==> config.mk <==
export PLATFORM = ihp-sg13g2
export DESIGN_NAME = key_conditioner
export DESIGN_NICKNAME = d
export VERILOG_FILES = /design/src/rtl/board_pkg.sv /design/src/rtl/key_debounce_ch.sv /design/src/rtl/key_conditioner.sv
export SDC_FILE = /design/constraint.sdc
export NUM_CORES = 1
export LEC_CHECK = 0
export BUFFER_PORTS_ARGS = -buffer_cell sg13g2_buf_2
export CAP_MARGIN = 5
export CORE_AREA = 18 18 120 223
export CTS_CLUSTER_DIAMETER = 80
export DETAILED_ROUTE_END_ITERATION = 12
export DIE_AREA = 0 0 138 241
export GPL_TIMING_DRIVEN = 0
export PLACE_DENSITY = 0.74
export SKIP_LAST_GASP = 1
export SLEW_MARGIN = 20
export SYNTH_ARGS = -nofsm -noshare
export SYNTH_HDL_FRONTEND = slang
export SYNTH_HIERARCHICAL = 1
export SYNTH_SLANG_ARGS = --single-unit
==> constraint.sdc <==
create_clock -name clk -period 1.5 [get_ports clk]
set_input_delay 0.3 -clock clk [delete_from_list [all_inputs] [get_ports clk]]
set_output_delay 0.3 -clock clk [all_outputs]
set_load 0.02 [all_outputs]
==> src/rtl/board_pkg.sv <==
// Board-level constants shared by the input-conditioning logic and its users.
package board_pkg;

  localparam int CLK_HZ        = 12_000_000;
  localparam int DEBOUNCE_20MS = CLK_HZ / 50;

  // Channel indices into the key_* vectors.
  localparam int KEY_START   = 0;
  localparam int KEY_RECOUNT = 1;
  localparam int KEY_SET0    = 2;
  localparam int KEY_SET1    = 3;
  localparam int KEY_SET2    = 4;

endpackage

==> src/rtl/key_debounce_ch.sv <==
// One key channel: 2-FF synchroniser, polarity fix, stability counter,
// debounced level, press/release pulses and a press-toggled hold flag.
module key_debounce_ch
  import board_pkg::*;
#(
  parameter int DEBOUNCE_CYCLES = DEBOUNCE_20MS,
  parameter int ACTIVE_LOW      = 1
) (
  input  logic clk,
  input  logic rst,
  input  logic key_in,
  input  logic toggle_clr,
  output logic key_level,
  output logic key_press,
  output logic key_release,
  output logic key_toggle
);

  // Counter only ever reaches DEBOUNCE_CYCLES-1, so clog2 bits always suffice.
  localparam int CNT_W = $clog2(DEBOUNCE_CYCLES);
  localparam logic [CNT_W-1:0] CNT_TOP = CNT_W'(DEBOUNCE_CYCLES - 1);
  // Raw pin level meaning "not pressed"; synchroniser resets to it.
  localparam logic IDLE_LEVEL = (ACTIVE_LOW != 0);

  logic             sync1_reg, sync2_reg;
  logic [CNT_W-1:0] cnt_reg, cnt_next;
  logic             level_reg, level_next;
  logic             press_reg, press_next;
  logic             release_reg, release_next;
  logic             toggle_reg, toggle_next;
  logic             sample;

  // Two-flop synchroniser for the asynchronous pin.
  always_ff @(posedge clk) begin
    if (rst) begin
      sync1_reg <= IDLE_LEVEL;
      sync2_reg <= IDLE_LEVEL;
    end else begin
      sync1_reg <= key_in;
      sync2_reg <= sync1_reg;
    end
  end

  // Debounce decision: count consecutive disagreeing cycles, commit at the top value.
  always_comb begin
    cnt_next     = cnt_reg;
    level_next   = level_reg;
    press_next   = 1'b0;
    release_next = 1'b0;
    toggle_next  = toggle_reg;

    sample = (ACTIVE_LOW != 0) ? ~sync2_reg : sync2_reg;

    if (sample == level_reg) begin
      cnt_next = '0;
    end else if (cnt_reg == CNT_TOP) begin
      cnt_next     = '0;
      level_next   = sample;
      press_next   = sample;
      release_next = ~sample;
    end else begin
      cnt_next = cnt_reg + 1'b1;
    end

    // Clear wins over a coincident press; release leaves the flag alone.
    if (toggle_clr) begin
      toggle_next = 1'b0;
    end else if (press_next) begin
      toggle_next = ~toggle_reg;
    end
  end

  // Debounce state and registered outputs.
  always_ff @(posedge clk) begin
    if (rst) begin
      cnt_reg     <= '0;
      level_reg   <= 1'b0;
      press_reg   <= 1'b0;
      release_reg <= 1'b0;
      toggle_reg  <= 1'b0;
    end else begin
      cnt_reg     <= cnt_next;
      level_reg   <= level_next;
      press_reg   <= press_next;
      release_reg <= release_next;
      toggle_reg  <= toggle_next;
    end
  end

  assign key_level   = level_reg;
  assign key_press   = press_reg;
  assign key_release = release_reg;
  assign key_toggle  = toggle_reg;

endmodule

==> src/rtl/key_conditioner.sv <==
// Conditions the raw board buttons/switches into clean clk-domain signals,
// one independent debounce channel per key.
module key_conditioner
  import board_pkg::*;
#(
  parameter int NUM_KEYS        = 5,
  parameter int DEBOUNCE_CYCLES = DEBOUNCE_20MS,
  parameter int ACTIVE_LOW      = 1
) (
  input  logic                clk,
  input  logic                rst,
  input  logic [NUM_KEYS-1:0] key_in,
  input  logic [NUM_KEYS-1:0] toggle_clr,
  output logic [NUM_KEYS-1:0] key_level,
  output logic [NUM_KEYS-1:0] key_press,
  output logic [NUM_KEYS-1:0] key_release,
  output logic [NUM_KEYS-1:0] key_toggle
);

  // Channels share nothing but the clock and reset.
  for (genvar gi = 0; gi < NUM_KEYS; gi++) begin : g_ch
    key_debounce_ch #(
      .DEBOUNCE_CYCLES(DEBOUNCE_CYCLES),
      .ACTIVE_LOW     (ACTIVE_LOW)
    ) u_ch (
      .clk        (clk),
      .rst        (rst),
      .key_in     (key_in[gi]),
      .toggle_clr (toggle_clr[gi]),
      .key_level  (key_level[gi]),
      .key_press  (key_press[gi]),
      .key_release(key_release[gi]),
      .key_toggle (key_toggle[gi])
    );
  end

endmodule

==> impl_metrics.env, run 1 <==
export IMPL_power_leakage_nw=476
export IMPL_hold_viol_final=0
export IMPL_fin_area_um2=14100
export IMPL_crit_path_end_kind="register"
export IMPL_startpoint_type="register"
export IMPL_cts_made_buffers=49
export IMPL_drv_fanout=1
export IMPL_min_path_type="in2reg"
export IMPL_synth_top_area_share_pct=53.3
export IMPL_route_detailed_drc=0
export IMPL_core_area_um2=20400
export IMPL_violations="max-fanout violations"
export IMPL_dp_hpwl_um=13500
export IMPL_netlist_area_um2=11000
export IMPL_routed_via_density=5.89
export IMPL_num_rows=53
export IMPL_cts_buffer_depth=3
export IMPL_layout_cells_non_filler=865
export IMPL_drtPass1Iterations=5
export IMPL_clk_pin_slew_ns=0.02
export IMPL_syn_inst=615
export IMPL_grt_start_max_net_pins=17
export IMPL_placed_cell_area_um2=12300
export IMPL_clock_latency_ns=0.36
export IMPL_ant_nets=0
export IMPL_yosysMostFrequentCell="dfrbpq_1"
export IMPL_drive_gt1_share_pct=12.3
export IMPL_initial_core_util_pct=54.1
export IMPL_ios=32
export IMPL_drv_slew=0
export IMPL_post_route_period_util_pct=94.2
export IMPL_antenna_found_initial=0
export IMPL_setup_viol=0
export IMPL_finalSetupTns_ns=0
export IMPL_worst_slack_ns=0.0875
export IMPL_wl_per_cell_um=21.7
export IMPL_ir_drop_mv=5.93
export IMPL_fin_util_pct=69.0
export IMPL_cp_max_fo=8
export IMPL_die_width_um=138
export IMPL_finalWeightedCongestion=0.489
export IMPL_clock_root_buffer="buf_8"
export IMPL_synth_seq_cells=120
export IMPL_arrival_ns=1.61
export IMPL_die_area_um2=33300
export IMPL_cts_sinks=120
export IMPL_vias=5097
export IMPL_status="complete, but fails checks"
export IMPL_synth_warnings=8
export IMPL_syn_area_per_cell_um2=17.9
export IMPL_synth_top_cells_by_count="dfrbpq_1 (120), nor3_1 (105), xnor2_1 (60), nor4_1 (45), nor2_1 (40)"
export IMPL_syn_to_final_growth_pct=27.5
export IMPL_die_h_um=241
export IMPL_worst_ep_required_time_ns=1.69
export IMPL_ys_top_cells_by_area="dfrbpq_1 (53%), nor3_1 (8.6%), xnor2_1 (7.9%)"
export IMPL_dp_cells=785
export IMPL_powerDensity_nw_per_um2=628
export IMPL_globalRouteOverflowTotal=0
export IMPL_synth_top_flop_cell="dfrbpq_1"
export IMPL_ys_types=24
export IMPL_grt_use_total_pct=8.00
export IMPL_drtIter0Drc=355
export IMPL_clock_fmax_ghz=0.708
export IMPL_fin_crit_ns=1.41
export IMPL_seq_area_frac_synth_pct=53.3
export IMPL_nWellTaps=0
export IMPL_tritoncts="done"
export IMPL_grt_pass1_wl_um=30800
export IMPL_cap_violations=0
export IMPL_largest_reg_flops=90
export IMPL_slew_headroom_pct=87.1
export IMPL_first_global_vias=4942
export IMPL_io_buffer_count=30
export IMPL_synth_area_leader_cell="dfrbpq_1"
export IMPL_htree_levels=5
export IMPL_worst_slew_pin_slew_ns=0.322
export IMPL_crit_type="reg2reg"
export IMPL_dp_worst_setup_slack_ns=-0.0584
export IMPL_drt_total_wl_um=18800
export IMPL_num_antenna_cells=0
export IMPL_finalNetCount=871
export IMPL_skew_ns=0.00868
logic make-up after synthesis:
kind of cell / share of synthesized area (%)
buffers and inverters: 4.11
AOI/OAI and AO/OA: 0.576
and+or+nand+nor: 28.5
xor gates and xnor gates: 9.87
other: 0.329
DFF: 53.3
muxes: 3.37
worst max-delay path, cell delays in order, from the launching register on:
cell and delay, ns:
dfrbpq_1 0.20, nand4_1 0.18, buf_1 0.13, buf_2 0.13
nor4_2 0.20, mux2_1 0.21, nor4_1 0.19
report_power, final:
| part | total, W | switching [W] | internal [W] |
|---|---|---|---|
| clock | 0.00441 | 0.00124 | 0.00317 |
| combinational | 0.0000944 | 0.0000701 | 0.0000242 |
| sequential | 0.00434 | 0.00000710 | 0.00433 |
final timing paths:
kind / startpoint / to / slack (ns) / cells past startpoint
setup / recovery: g_ch[3].u_ch/cnt_reg[3] / g_ch[3].u_ch/cnt_reg[16] / 0.09 / 6
hold / removal: rst / g_ch[4].u_ch/key_release / 0.08 / 2
setup reg to reg: g_ch[3].u_ch/cnt_reg[3] / g_ch[3].u_ch/cnt_reg[16] / 0.09 / 6
hold reg to reg: g_ch[3].u_ch/sync1_reg / g_ch[3].u_ch/sync2_reg / 0.28 / 1
stage by stage:
stage,hold slack [ns],total power (W)
floorplan,0.266,0.00443
global placement,0.274,0.00445
detailed placement,0.273,0.00446
CTS,0.0688,0.00887
global route,0.0678,0.00906
finish,0.0767,0.00884
area by class of cell:
class                   instances  area (µm²)
clock buffers                  49        1500
flip-flops and latches        120        5880
multi-input cells             430        4660
plain buffers                  25         263
tie cells                     120         871
clock inverters                 8        43.5
fillers                       952        6320
inverters                      35         191
repair buffers                 78         651
layer usage:
metal   wire length [µm]  global-route usage (%)  vias to the layer above  part of all wire, %
Metal2             11400                    24.5                     2267                   60
Metal1                 -                       -                     2636                    -
Metal4              1050                   0.238                        5                  5.6
Metal5                29                       0                        -                 0.15
Metal3              6360                    9.36                      189                   34
cells in the final DEF, fill, tap and decap left out, types with 15 or more instances in the layout:
cell type	synthesis	layout
inv_1	35	43
buf_1	20	62
mux2_1	15	15
buf_2	0	34
or2_1	20	20
buf_16	0	16
nand4_1	15	15
nor4_1	45	45
nand2_1	25	25
dfrbpq_1	120	119
nor3_1	105	105
nor2_1	40	40
nand2b_1	15	15
nand3_1	35	35
xor2_1	15	15
tiehi	5	120
xnor2_1	60	60
buf_8	5	39
repair_timing:
| item | in CTS | in global routing |
|---|---|---|
| setup endpoints to repair | 25 | 34 |
| hold buffers | 0 | 0 |
| resized for setup | 0 | 3 |
| pin swaps | 4 | 9 |
| setup buffers | 7 | 16 |
Power figures use the tool's default switching activity.
==> inputs of run 2 (changes only) <==
--- a/config.mk
+++ b/config.mk
@@ -13,6 +13,7 @@
 export DIE_AREA = 0 0 138 241
 export GPL_TIMING_DRIVEN = 0
 export PLACE_DENSITY = 0.74
+export RECOVER_POWER = 100
 export SKIP_LAST_GASP = 1
 export SLEW_MARGIN = 20
 export SYNTH_ARGS = -nofsm -noshare
==> run 2 against run 1 <==
  * The run still ends with max-fanout violations unresolved
  * Critical path depth unchanged
  * Design area down 0.43%
  * Combinational power about the same
  * Clock-buffer cell count is the same
  * Sequential power about the same
  * Via count decreased by 0.16%
  * Fmax about the same
  * Global-route usage is the same
  * First-iteration DRC count increased by 2.8%
  * Die area unchanged
  * Routed wire length down 0.19%
  * Highest routed layer unchanged
==> impl_metrics.env, run 2 (synthesized netlist as in run 1, its figures left out) <==
export IMPL_crit_type="reg2reg"
export IMPL_die_area_um2=33300
export IMPL_clock_fmax_ghz=0.708
export IMPL_drt_total_wl_um=18800
export IMPL_fin_crit_ns=1.41
export IMPL_layout_cells_non_filler=865
export IMPL_critPathTopFamily="simple AND/OR/NAND/NOR gates"
export IMPL_dr_wl_metal3_um=6410
export IMPL_cts_sinks=120
export IMPL_skew_ns=0.00950
export IMPL_crit_path_end_kind="register"
export IMPL_clk_pin_slew_ns=0.02
export IMPL_route_detailed_drc=0
export IMPL_cap_violations=0
export IMPL_final_common_cell="tiehi"
export IMPL_postCtsHoldBufs=0
export IMPL_worst_slew_pin_slew_ns=0.355
export IMPL_largest_reg_flops=90
export IMPL_min_path_type="in2reg"
export IMPL_drt_metal2_wl_um=11300
export IMPL_finalWeightedCongestion=0.489
export IMPL_drtIter0Drc=365
export IMPL_metal4_length_um=1040
export IMPL_tritoncts="done"
export IMPL_dp_cells=785
export IMPL_clock_latency_ns=0.36
export IMPL_drv_slew=0
export IMPL_num_rows=53
export IMPL_wl_per_cell_um=21.7
export IMPL_syn_to_final_growth_pct=27.0
export IMPL_dp_hpwl_um=13500
export IMPL_grt_use_total_pct=8.00
export IMPL_cp_num_buf_inv=2
export IMPL_setup_viol=0
export IMPL_die_width_um=138
export IMPL_die_h_um=241
export IMPL_drv_fanout=1
export IMPL_io_buffer_count=30
export IMPL_htree_levels=5
export IMPL_core_area_um2=20400
export IMPL_cts_made_buffers=49
export IMPL_crit_slowest_cell="mux2_1"
export IMPL_finalNetCount=871
export IMPL_antenna_found_initial=0
export IMPL_n_fill_cell=967
export IMPL_initial_core_util_pct=54.1
export IMPL_cts_buffer_depth=3
export IMPL_grt_pass1_wl_um=30800
export IMPL_reg2reg_depth=6
export IMPL_layout_common_cells="tiehi (120), dfrbpq_1 (119), nor3_1 (106), buf_1 (83), xnor2_1 (60)"
export IMPL_status="complete, but fails checks"
export IMPL_ant_nets=0
export IMPL_vias=5089
export IMPL_slew_headroom_pct=85.8
export IMPL_worst_ep_required_time_ns=1.69
export IMPL_post_route_period_util_pct=94.2
export IMPL_routed_via_density=5.88
export IMPL_num_antenna_cells=0
export IMPL_cpPeakStageDelay_ns=0.21
export IMPL_nWellTaps=0
export IMPL_arrival_ns=1.61
export IMPL_holdWs_ns=0.0767
export IMPL_startpoint_type="register"
export IMPL_cp_max_fo=8
export IMPL_ios=32
export IMPL_grt_start_max_net_pins=17
export IMPL_ir_drop_mv=5.93
export IMPL_clock_root_buffer="buf_8"
export IMPL_path_cells="nand4_1 -> buf_1 -> buf_2 -> nor4_2 -> mux2_1 -> nor4_1"
export IMPL_powerDensity_nw_per_um2=631
export IMPL_hold_viol_final=0
export IMPL_power_leakage_nw=475
export IMPL_drive_gt1_share_pct=9.71
export IMPL_cp_num_cells=6
export IMPL_violations="max-fanout violations"
export IMPL_min_path_cells=2
export IMPL_drtPass1Iterations=5
export IMPL_first_global_vias=4942
export IMPL_globalRouteOverflowTotal=0
## run 2: path summary, 6_finish.rpt
path / from / slack, ns / to
max: g_ch[3].u_ch/cnt_reg[3] / 0.09 / g_ch[3].u_ch/cnt_reg[16]
min: rst / 0.08 / g_ch[4].u_ch/key_release
max reg2reg: g_ch[3].u_ch/cnt_reg[3] / 0.09 / g_ch[3].u_ch/cnt_reg[16]
min reg2reg: g_ch[3].u_ch/sync1_reg / 0.28 / g_ch[3].u_ch/sync2_reg
## run 2: cell type report
cell class	instances	area, µm²	area share, %
Buffer	25	247	1.76
Timing Repair Buffer	78	615	4.39
Multi-Input combinational cell	430	4660	33.2
Inverter	35	191	1.36
Clock inverter	8	43.5	0.311
Clock buffer	49	1500	10.7
Tie cell	120	871	6.22
Sequential cell	120	5880	42.0
## run 2: repair_timing
action                                  4_1_cts  5_1_grt
setup buffers                                 7       16
endpoints found under the setup margin       25       34
pin swaps                                     4        9
resized for setup                             0        3
## run 2: metal layers
layer,track usage [%],up-vias,share of wire [%]
Metal1,-,2640,-
Metal2,24.5,2263,60
Metal3,9.36,184,34
Metal4,0.238,2,5.5
Metal5,0,-,0.11
## run 2: per-stage QoR
step	setup slack [ns]	instance area, µm²	utilization [%]	power [W]	TNS [ns]
floorplan	0.345	11900	-	0.00443	0
global placement	0.143	12100	59.5	0.00445	0
detailed placement	-0.0584	12300	60.4	0.00446	-0.438
CTS	0.00112	13900	68.3	0.00887	0
global route	-0.0119	14000	68.7	0.00906	-0.0476
finish	0.0876	14000	68.7	0.00884	0
## run 2: power by group
part	switching (W)	internal, W
Combinational	0.0000701	0.0000242
Sequential	0.00000706	0.00433
Clock	0.00124	0.00317
==> inputs of run 3 (changes only) <==
--- a/config.mk
+++ b/config.mk
@@ -12,7 +12,7 @@
 export DETAILED_ROUTE_END_ITERATION = 12
 export DIE_AREA = 0 0 138 241
 export GPL_TIMING_DRIVEN = 0
-export PLACE_DENSITY = 0.74
+export PLACE_DENSITY = 0.71
 export RECOVER_POWER = 100
 export SKIP_LAST_GASP = 1
 export SLEW_MARGIN = 20
==> run 3 against run 2 <==
  * The flow still finishes with violations (max-fanout violations)
  * Sequential power barely moved
  * First-iteration DRC count is 13% lower
  * Die area unchanged
  * Worst hold slack barely moved
  * Via count shrank 1.1%
  * Register-to-register slack is essentially flat
  * Clock power barely moved
  * Global-route usage up 0.051 points
  * Sequential cell count stayed put
==> impl_metrics.env, run 3 (synthesized netlist as in run 1, its figures left out) <==
export IMPL_clock_root_buffer="buf_8"
export IMPL_powerDensity_nw_per_um2=636
export IMPL_worst_ep_required_time_ns=1.74
export IMPL_layout_common_cells="dfrbpq_1 (120), tiehi (120), nor3_1 (105), buf_1 (84), xnor2_1 (60)"
export IMPL_status="complete, but fails checks"
export IMPL_clock_fmax_ghz=0.707
export IMPL_routed_via_density=5.85
export IMPL_num_rows=53
export IMPL_globalRouteOverflowTotal=0
export IMPL_postCtsHoldBufs=0
export IMPL_cts_buffer_depth=3
export IMPL_clk_pin_slew_ns=0.03
export IMPL_slew_headroom_pct=87.4
export IMPL_largest_reg_flops=90
export IMPL_die_h_um=241
export IMPL_crit_type="reg2reg"
export IMPL_grt_pass1_wl_um=31000
export IMPL_core_area_um2=20400
export IMPL_die_width_um=138
export IMPL_setup_viol=0
export IMPL_cp_max_fo=7
export IMPL_dp_hpwl_um=13900
export IMPL_drtPass1Iterations=5
export IMPL_fin_crit_ns=1.41
export IMPL_wl_per_cell_um=22.1
export IMPL_htree_levels=5
export IMPL_cts_made_buffers=49
export IMPL_finalSetupTns_ns=0
export IMPL_worst_slack_ns=0.0864
export IMPL_violations="max-fanout violations"
export IMPL_skew_ns=0.0137
export IMPL_nWellTaps=0
export IMPL_grt_start_max_net_pins=17
export IMPL_num_antenna_cells=0
export IMPL_syn_to_final_growth_pct=26.3
export IMPL_tritoncts="done"
export IMPL_finalNetCount=866
export IMPL_dp_worst_setup_slack_ns=-0.101
export IMPL_drv_slew=0
export IMPL_startpoint_type="register"
export IMPL_antenna_found_initial=0
export IMPL_finalWeightedCongestion=0.488
export IMPL_die_area_um2=33300
export IMPL_hold_viol_final=0
export IMPL_drtIter0Drc=318
export IMPL_arrival_ns=1.65
export IMPL_io_buffer_count=30
export IMPL_fin_area_um2=13900
export IMPL_cts_sinks=120
export IMPL_power_leakage_nw=476
export IMPL_drt_total_wl_um=19000
export IMPL_ios=32
export IMPL_crit_path_end_kind="register"
export IMPL_vias=5035
export IMPL_cap_violations=0
export IMPL_cts_repair_resized=0
export IMPL_fin_util_pct=68.3
export IMPL_first_global_vias=4841
export IMPL_min_path_type="in2reg"
export IMPL_placed_cell_area_um2=12300
export IMPL_route_detailed_drc=0
export IMPL_initial_core_util_pct=54.1
export IMPL_drv_fanout=1
export IMPL_grt_use_total_pct=8.05
export IMPL_ir_drop_mv=7.41
export IMPL_clock_latency_ns=0.37
export IMPL_drive_gt1_share_pct=9.07
export IMPL_worst_slew_pin_slew_ns=0.317
export IMPL_ant_nets=0
export IMPL_p_total_w=0.00885
export IMPL_post_route_period_util_pct=94.2
-- run 3: worst paths after layout --
kind                                         startpoint                       end  slack [ns]  cells past startpoint
worst max-delay path            g_ch[3].u_ch/cnt_reg[4]  g_ch[3].u_ch/cnt_reg[17]        0.09                      6
worst min-delay path                                rst  g_ch[1].u_ch/key_release        0.08                      2
worst max register to register  g_ch[3].u_ch/cnt_reg[4]  g_ch[3].u_ch/cnt_reg[17]        0.09                      6
worst min register to register   g_ch[0].u_ch/sync1_reg    g_ch[0].u_ch/sync2_reg        0.27                      1
-- run 3: metal layers --
metal	vias up	global-route usage (%)	wire, µm
Metal5	-	0	0
Metal3	170	9.01	6200
Metal2	2252	24.9	11700
Metal4	0	0.490	1070
Metal1	2613	-	-
-- run 3: what timing repair did --
item / 4_1_cts / 5_1_grt
setup buffers: 12 / 6
pin swaps: 6 / 5
setup endpoints to repair: 34 / 11
-- run 3: report_power, final --
part,internal [W],switching [W]
logic,0.0000242,0.0000692
registers,0.00433,0.00000710
clock network,0.00317,0.00125
-- run 3: area by class of cell --
class	instances	area [µm²]
plain buffers	25	230
multi-input cells	430	4660
clock buffers	49	1500
fillers	987	6460
flip-flops and latches	120	5880
tie cells	120	871
repair buffers	73	550
clock inverters	8	43.5
inverters	35	191
-- run 3: through the flow --
stage | hold WS [ns] | instances
after detailed placement | 0.278 | 785
after global placement | 0.275 | 760
final | 0.0768 | 860
after CTS | 0.0661 | 854
after floorplan | 0.266 | 730
after global routing | 0.0606 | 860
-- run 3: worst max-delay path, cell delays in order (launching register included) --
cell and delay, ns:
dfrbpq_1 0.25, nand3_1 0.29, or2_1 0.19, nor3_2 0.15
buf_1 0.19, buf_2 0.15, nor4_1 0.06
